`src/rtl/ram4k_fill_engine.sv`:
```
// ram4k_fill_engine
//   Fills a window of a single-port RAM with a constant or incrementing
//   pattern, then optionally reads the window back and compares it.
//   Addresses wrap modulo 2^ADDR_W, so a full-size count touches every word
//   exactly once.
//
// State table
//   state    | meaning
//   ---------+---------------------------------------------------------
//   S_IDLE   | waiting for start; outputs hold, error/err_addr retained
//   S_FILL   | one RAM write per cycle, count cycles
//   S_VERIFY | one RAM read/compare per cycle, stops on first mismatch
//   S_DONE   | done pulse for one cycle, then back to S_IDLE
//
// Ports
//   clk, reset          clock, synchronous active-high reset
//   start               begin an operation (only honoured in S_IDLE)
//   base, count         first word address and number of words (0..2^ADDR_W)
//   mode, seed          0: constant seed, 1: seed + index
//   verify_en           run a read-back pass after the fill
//   ram_out             RAM read data (combinational from ram_address)
//   ram_in, ram_address RAM write data and address
//   ram_load            RAM write enable
//   busy, done          operation in progress / one-cycle completion pulse
//   error, err_addr     first verify mismatch and its address
module ram4k_fill_engine #(
  parameter int ADDR_W = 12,
  parameter int DATA_W = 16
) (
  input  logic              clk,
  input  logic              reset,
  input  logic              start,
  input  logic [ADDR_W-1:0] base,
  input  logic [ADDR_W:0]   count,
  input  logic              mode,
  input  logic [DATA_W-1:0] seed,
  input  logic              verify_en,
  input  logic [DATA_W-1:0] ram_out,
  output logic [DATA_W-1:0] ram_in,
  output logic [ADDR_W-1:0] ram_address,
  output logic              ram_load,
  output logic              busy,
  output logic              done,
  output logic              error,
  output logic [ADDR_W-1:0] err_addr
);

  typedef enum logic [1:0] {S_IDLE, S_FILL, S_VERIFY, S_DONE} state_t;

  localparam logic [ADDR_W:0]   CNT_ONE  = 1;
  localparam logic [ADDR_W-1:0] ADDR_ONE = 1;

  state_t            state_q;
  logic [ADDR_W-1:0] base_q;
  logic [ADDR_W:0]   count_q;
  logic              mode_q;
  logic [DATA_W-1:0] seed_q;
  logic              verify_q;
  logic [ADDR_W:0]   remain_q;
  logic [ADDR_W-1:0] addr_q;
  logic [DATA_W-1:0] pat_q;
  logic              load_q;
  logic              busy_q;
  logic              done_q;
  logic              error_q;
  logic [ADDR_W-1:0] err_addr_q;

  logic [DATA_W-1:0] pat_d;
  logic [ADDR_W-1:0] addr_d;
  logic [ADDR_W:0]   remain_d;
  logic              last;

  // pat_q always holds pattern(i) for the word currently on the bus; it is
  // both the write data in S_FILL and the compare value in S_VERIFY.
  always_comb begin
    pat_d    = pat_q + {{(DATA_W-1){1'b0}}, mode_q};
    addr_d   = addr_q + ADDR_ONE;
    remain_d = remain_q - CNT_ONE;
    last     = (remain_q == CNT_ONE);
  end

  always_ff @(posedge clk) begin
    if (reset) begin
      state_q    <= S_IDLE;
      base_q     <= '0;
      count_q    <= '0;
      mode_q     <= 1'b0;
      seed_q     <= '0;
      verify_q   <= 1'b0;
      remain_q   <= '0;
      addr_q     <= '0;
      pat_q      <= '0;
      load_q     <= 1'b0;
      busy_q     <= 1'b0;
      done_q     <= 1'b0;
      error_q    <= 1'b0;
      err_addr_q <= '0;
    end else begin
      done_q <= 1'b0;
      case (state_q)
        S_IDLE: begin
          if (start) begin
            base_q     <= base;
            count_q    <= count;
            mode_q     <= mode;
            seed_q     <= seed;
            verify_q   <= verify_en;
            error_q    <= 1'b0;
            err_addr_q <= '0;
            addr_q     <= base;
            pat_q      <= seed;
            remain_q   <= count;
            if (count == '0) begin
              state_q <= S_DONE;
              done_q  <= 1'b1;
            end else begin
              state_q <= S_FILL;
              load_q  <= 1'b1;
              busy_q  <= 1'b1;
            end
          end
        end
        S_FILL: begin
          if (last) begin
            // Rewind the sweep so a verify pass starts at base with seed.
            load_q   <= 1'b0;
            addr_q   <= base_q;
            pat_q    <= seed_q;
            remain_q <= count_q;
            if (verify_q) begin
              state_q <= S_VERIFY;
            end else begin
              state_q <= S_DONE;
              busy_q  <= 1'b0;
              done_q  <= 1'b1;
            end
          end else begin
            addr_q   <= addr_d;
            pat_q    <= pat_d;
            remain_q <= remain_d;
          end
        end
        S_VERIFY: begin
          if (ram_out != pat_q) begin
            error_q    <= 1'b1;
            err_addr_q <= addr_q;
            state_q    <= S_DONE;
            busy_q     <= 1'b0;
            done_q     <= 1'b1;
          end else if (last) begin
            state_q <= S_DONE;
            busy_q  <= 1'b0;
            done_q  <= 1'b1;
          end else begin
            addr_q   <= addr_d;
            pat_q    <= pat_d;
            remain_q <= remain_d;
          end
        end
        S_DONE: begin
          state_q <= S_IDLE;
        end
        default: begin
          state_q <= S_IDLE;
          load_q  <= 1'b0;
          busy_q  <= 1'b0;
        end
      endcase
    end
  end

  assign ram_in      = pat_q;
  assign ram_address = addr_q;
  assign ram_load    = load_q;
  assign busy        = busy_q;
  assign done        = done_q;
  assign error       = error_q;
  assign err_addr    = err_addr_q;

endmodule
```
`config.mk`:
```
export PLATFORM = asap7
export DESIGN_NAME = ram4k_fill_engine
export DESIGN_NICKNAME = d
export VERILOG_FILES = /design/src/rtl/ram4k_fill_engine.sv
export SDC_FILE = /design/constraint.sdc
export NUM_CORES = 1
export LEC_CHECK = 0
export BUFFER_PORTS_ARGS = -buffer_cell BUFx2_ASAP7_75t_R
export CAP_MARGIN = 40
export CORE_MARGIN = 1
export CORE_UTILIZATION = 52
export CORNER = BC
export DETAILED_ROUTE_END_ITERATION = 7
export PLACE_DENSITY = 0.79
export SYNTH_ARGS = -nofsm -noshare
export SYNTH_HDL_FRONTEND = slang
export SYNTH_SLANG_ARGS = --single-unit
```
`constraint.sdc`:
```
# times in ps, capacitances in fF
create_clock -name clk -period 234 [get_ports clk]
set_clock_uncertainty 10 [all_clocks]
set_input_delay 0 -clock clk [delete_from_list [all_inputs] [get_ports clk]]
set_output_delay 0 -clock clk [all_outputs]
set_load 0.5 [all_outputs]
```
; ---- Word level (Yosys, flattened, before mapping)
; Index checks and enable logic that the tools add are counted.
[op_classes]
add_sub_neg = 3
eq_ne = 13
mux = 43
reduce_logical = 11
[op_table]
columns = operator, n
row1 = $mux W12, 6
row2 = $mux W16, 4
row3 = $mux W13, 4
row4 = $pmux W16 S3, 1
row5 = $pmux W13 S3, 1
row6 = $pmux W12 S3, 1
row7 = $pmux W12 S2, 1
row8 = $add A16 B1 Y16, 1
row9 = $ne A16 B16 Y1, 1
row10 = $mux W1, 15
row11 = $ne A2 B2 Y1 const B, 7
row12 = $eq A13 B1 Y1 const B, 1
row13 = $logic_not A13 Y1, 1
row14 = $sub A13 B1 Y13 const B, 1
row15 = $add A12 B1 Y12 const B, 1
row16 = $mux W2, 5
row17 = $pmux W2 S4, 1
row18 = $reduce_and A4 Y1, 2
row19 = $pmux W1 S3, 2
row20 = $reduce_and A3 Y1, 2
row21 = $reduce_and A6 Y1, 1
row22 = $eq A2 B2 Y1 const B, 2
row23 = $pmux W1 S2, 2
row24 = $reduce_bool A2 Y1, 2
row25 = 5 further kinds, 5
[totals]
reg_bits = 102
input_bits = 62
wordCells = 84

; ---- Longest topological paths before layout
[depth]
word_depth = 4
mapped_depth = 10
ltp_nobuf = 7

; ---- Worst setup path after synthesis
; Ideal clock, no wire load.
[synth_path]
path_kind = reg2reg
startpoint = register pat_q[9], in the netlist ram_in[9]
endpoint = register remain_q[11]
t_arrival_ps = 239.8
required_ps = 213.9
setup_slack_ps = -25.9
stages_incl_launch_ff = 9
n_path_buf = 1
synth_period_minus_slack_ps = 259.9
cell_sequence = DFFHQNx1 > XNOR2x2 > OR4x1 > OR5x1 > OR2x2 > OA21x2 > BUFx2 > AO21x1 > OA211x2
[synth_between]
elab_chain_len = 3
[synth_lines]
columns = item, line
row1 = start: declaration, 61  ; logic [DATA_W-1:0] pat_q;
row2 = start signal: assignment, 128  ; pat_q <= seed_q;
row3 = start signal: assignment, 139  ; pat_q <= pat_d;
row4 = start signal: assignment, 156  ; pat_q <= pat_d;
row5 = $ne A16 B16 Y1, 144  ; if (ram_out != pat_q) begin
row6 = $ne A2 B2 Y1 (no source line), -
row7 = $reduce_and A4 Y1 (no source line), -
row8 = end signal: assignment, 129  ; remain_q <= count_q;
row9 = end signal: assignment, 140  ; remain_q <= remain_d;
row10 = end signal: assignment, 157  ; remain_q <= remain_d;
row11 = end: declaration, 59  ; logic [ADDR_W:0] remain_q;
; Every way passes these cells.
; A chain may end at the register's enable or synchronous reset.

; ---- Worst setup path in the final report
[layout_path]
startpoint = register pat_q[13], in the netlist ram_in[13]
endpoint = register addr_q[10], in the netlist ram_address[10]
[layout_between]
elab_chain_len = 3
[layout_lines]
columns = item, line
row1 = $ne A16 B16 Y1, 144
row2 = $ne A2 B2 Y1 (no source line), -
row3 = $reduce_and A4 Y1 (no source line), -
row4 = end signal: assignment, 127  ; addr_q <= base_q;
row5 = end signal: assignment, 138  ; addr_q <= addr_d;
row6 = end signal: assignment, 155  ; addr_q <= addr_d;
row7 = end: declaration, 60  ; logic [ADDR_W-1:0] addr_q;
; Every way passes these cells.

==> impl_results.md <==
* Die area at 216 um^2
* Total power at 2.69 mW
* DR iter-0 viols at 253
* Synth warn at 1
* H-tree Lvls at 3
* Total track usage at 12.4%
* Wire per inst at 2.07 um
* Crit-path cells: XNOR2x2 -> OR4x1 -> OR5x1 -> OR2x2 -> OA21x2 -> BUFx6f -> AO21x1 -> AOI211x1
* Max clock buf depth at 2
* Final ANT Viol Nets at 0
* Post-Synthesis Cell Area at 83.8 um^2
* Pleak at 74.1 nW
* Crit end category: register
* Endpoints failing setup at 54
* Hold Crit Depth at 5
* Synthesized Nets at 746
* DR DRC count at 0
* DIE WIDTH at 14.7 um
* Reg2reg start: ram_in[13]$_SDFFE_PP0P_
* Final Cycle Share at 106%
* Internal power at 1.74 mW
* Reg clk slew, reported paths at 22 ps
* Reg2reg setup slack at -13 ps
* Hold EP: count_q[2]$_SDFFE_PP0P_
* Avg Synthesized Cell Area at 0.123 um^2
* RR Endpoint: ram_address[10]$_SDFFE_PP0P_
* RSZ-0062 raised after global routing: true
* Min Tclk post-route at 247 ps
* Dpl hpwl at 1470 um
* WP buf/inv at 1
* Setup WS post-layout at -13.1 ps
* Share of flip-flops with an asynchronous set or reset at 0%
* Yosys cell types at 30
* Hold Crit Class: input port to register
* Design area at 112 um^2
* Logic pwr share at 52.3%
* Largest net degree at the start of global routing at 46
* Largest delay share family, worst path: simple AND/OR/NAND/NOR gates
* Core ar. at 157 um^2
* Global-route wire length before repair at 3450 um
* Chip height at 14.7 um
* TNS Setup at -478 ps
* 1st-pass router iterations at 6
* Register area share after synthesis at 35.5%
* Gate count of the mapped netlist at 684
* Crit path launch type: register
* Clock Latency Late Sink at 51 ps
* Worst slew pin tran at 122 ps
* Crit Path Max Fanout at 12
* # diodes at 0
* Slowest stage delay, CP at 44 ps
* Failing checks: negative setup slack
* Vias in the first global route at 7523
* Share of power burned in registers at 34.5%
* Most frequent cells in the layout: BUFx2 (246), DFFHQNx1 (101), INVx1 (97), BUFx3 (78), AO21x1 (57)
* Max-slew violations at 0
* Row cnt at 46
* Vias/cell at 7.27
* CP Data Required Time at 261 ps
* Pwr/cell area at 23900 nW/um^2
* Clk pwr share at 13.2%
* Routed Wire Length at 2240 um
* DP Worst Slack at -15.2 ps
* Root Driver: BUFx4
* Area growth, synth to finish at 34.1%
* Outcome: finished, violations left
* Fmax achieved at 4050 MHz
* Final hold violation count at 0
* Max VDD drop at 7620 uV
* Hold slack at 1.81 ps
* TritonCTS Sinks at 102
* CTS tree: built
* Arrival @ worst endpoint at 274 ps
* Initial core utilization at 53.4%
* Share of cells above drive strength 1 at 54.0%
* Grt ovf at 0
* Nets at 1047
* # fillers at 743
* PortBufs at 105
* Cell area after placement at 98.3 um^2
* Switching Share at 35.1%
* Crit-path slowest cell: DFFHQNx1
* Most common cell after layout, fill and taps aside: BUFx2
* CTS buffer count at 9
* Switching pwr at 0.942 mW
* I/O Pins at 106
* RD Place Congestion at 0.604
* Worst Setup Path Type: register to register
* Max Cap Viol at 0
* Max_slew headroom at 61.7%
* Vias at 7864
* Reg2Reg Depth at 8
* Hold path start: count[2]
* FF+latch count, synth at 102
* Ys flop type: DFFHQNx1
==> synthesized netlist by cell type (5+ instances only) <==
library cell / instances / area share (%)
XNOR2x2: 18 / 3.4
OR5x1: 8 / 1.1
AOI21x1: 15 / 2.1
AOI22x1: 11 / 1.9
OR3x1: 19 / 2.0
AO32x1: 31 / 4.3
OR2x2: 54 / 5.6
AO221x1: 15 / 2.6
OR4x1: 13 / 1.6
AND4x1: 6 / 0.73
AND5x1: 5 / 0.70
AO21x1: 57 / 6.0
DFFHQNx1: 102 / 35
NOR2x1: 33 / 3.4
BUFx2: 47 / 4.1
OAI21x1: 6 / 0.84
INVx1: 97 / 5.1
OA211x2: 53 / 7.4
NAND2x1: 20 / 2.1
AND2x2: 9 / 0.94
OA21x2: 28 / 3.4
AND3x1: 18 / 1.9
==> worst reg2reg max path: cells and delay by family, from the launching register on <==
kind            cells  stage delay, ps
flops               1              44
simple gates        3              77
xor+xnor            1              27
compound gates      3              56
buf+inv             1              21
==> final cells by class <==
| class | count | area (um^2) | share of cell area (%) |
|---|---|---|---|
| clock buffer | 13 | 1.30 | 1.15 |
| clock inverter | 3 | 0.219 | 0.195 |
| inverter | 97 | 4.24 | 3.78 |
| multi-input combinational | 431 | 46.4 | 41.3 |
| sequential | 102 | 29.8 | 26.5 |
| tap | 92 | 2.68 | 2.39 |
| timing repair buffer | 344 | 27.8 | 24.7 |
==> how the worst max path moves through the flow <==
stage	from	cells after the start	slack (ps)	end
final	ram_in[13]$_SDFFE_PP0P_	8	-13	ram_address[10]$_SDFFE_PP0P_
after detailed placement	mode_q$_SDFFE_PP0P_	6	-15	ram_in[11]$_SDFFE_PP0P_
after floorplan	ram_in[3]$_SDFFE_PP0P_	6	-16	ram_in[11]$_SDFFE_PP0P_
after CTS	ram_in[3]$_SDFFE_PP0P_	8	-11	ram_in[5]$_SDFFE_PP0P_
after global placement	mode_q$_SDFFE_PP0P_	6	-12	ram_in[11]$_SDFFE_PP0P_
after global routing	ram_in[3]$_SDFFE_PP0P_	8	-18	ram_in[5]$_SDFFE_PP0P_
==> kinds of logic after synthesis <==
logic type	share of synthesized area [%]
xor gates and xnor gates	4.07
buffers and inverters	10.3
and+or+nand+nor	20.2
AOI/OAI and AO/OA	29.9
DFF	35.5
==> layer usage <==
metal  global-route usage [%]  part of all wire (%)  routed length [um]
M7                          0                     0                   0
M6                          0                     0                   0
M5                       3.74                   3.6                  80
M4                       2.94                    13                 296
M3                       27.0                    51                1130
M2                       26.1                    32                 726
==> metrics by stage <==
stage / utilization [%] / instances
detailed placement: 62.6 / 911
global placement: 62.6 / 911
floorplan: - / 684
CTS: 70.6 / 1069
global route: 71.6 / 1082
finish: 71.6 / 1082
==> state kept, by name, indices dropped and copies added (netlist names), 2 cells and up <==
register	flops
err_addr	12
remain_q	13
ram_in	16
seed_q	16
state_q	2
ram_address	12
base_q	12
count_q	13
==> timing repair <==
| item | in CTS | in global routing |
|---|---|---|
| setup buffers | 6 | 6 |
| endpoints found under the setup margin | 37 | 53 |
| gates cloned | 3 | 3 |
| pin swaps | 9 | 11 |
| hold buffers | 133 | 4 |
| hold endpoints to repair | 100 | 4 |
| resized for setup | 9 | 11 |
==> power by group through the flow <==
| stage | Clock [mW] | Sequential [mW] | Combinational [mW] |
|---|---|---|---|
| after floorplan | 0 | 0.972 | 0.937 |
| after global placement | 0 | 0.951 | 1.25 |
| after detailed placement | 0 | 0.953 | 1.27 |
| after CTS | 0.354 | 0.924 | 1.37 |
| after global routing | 0.372 | 0.932 | 1.45 |
| final | 0.356 | 0.926 | 1.40 |
(Power assumes the default switching activity.)
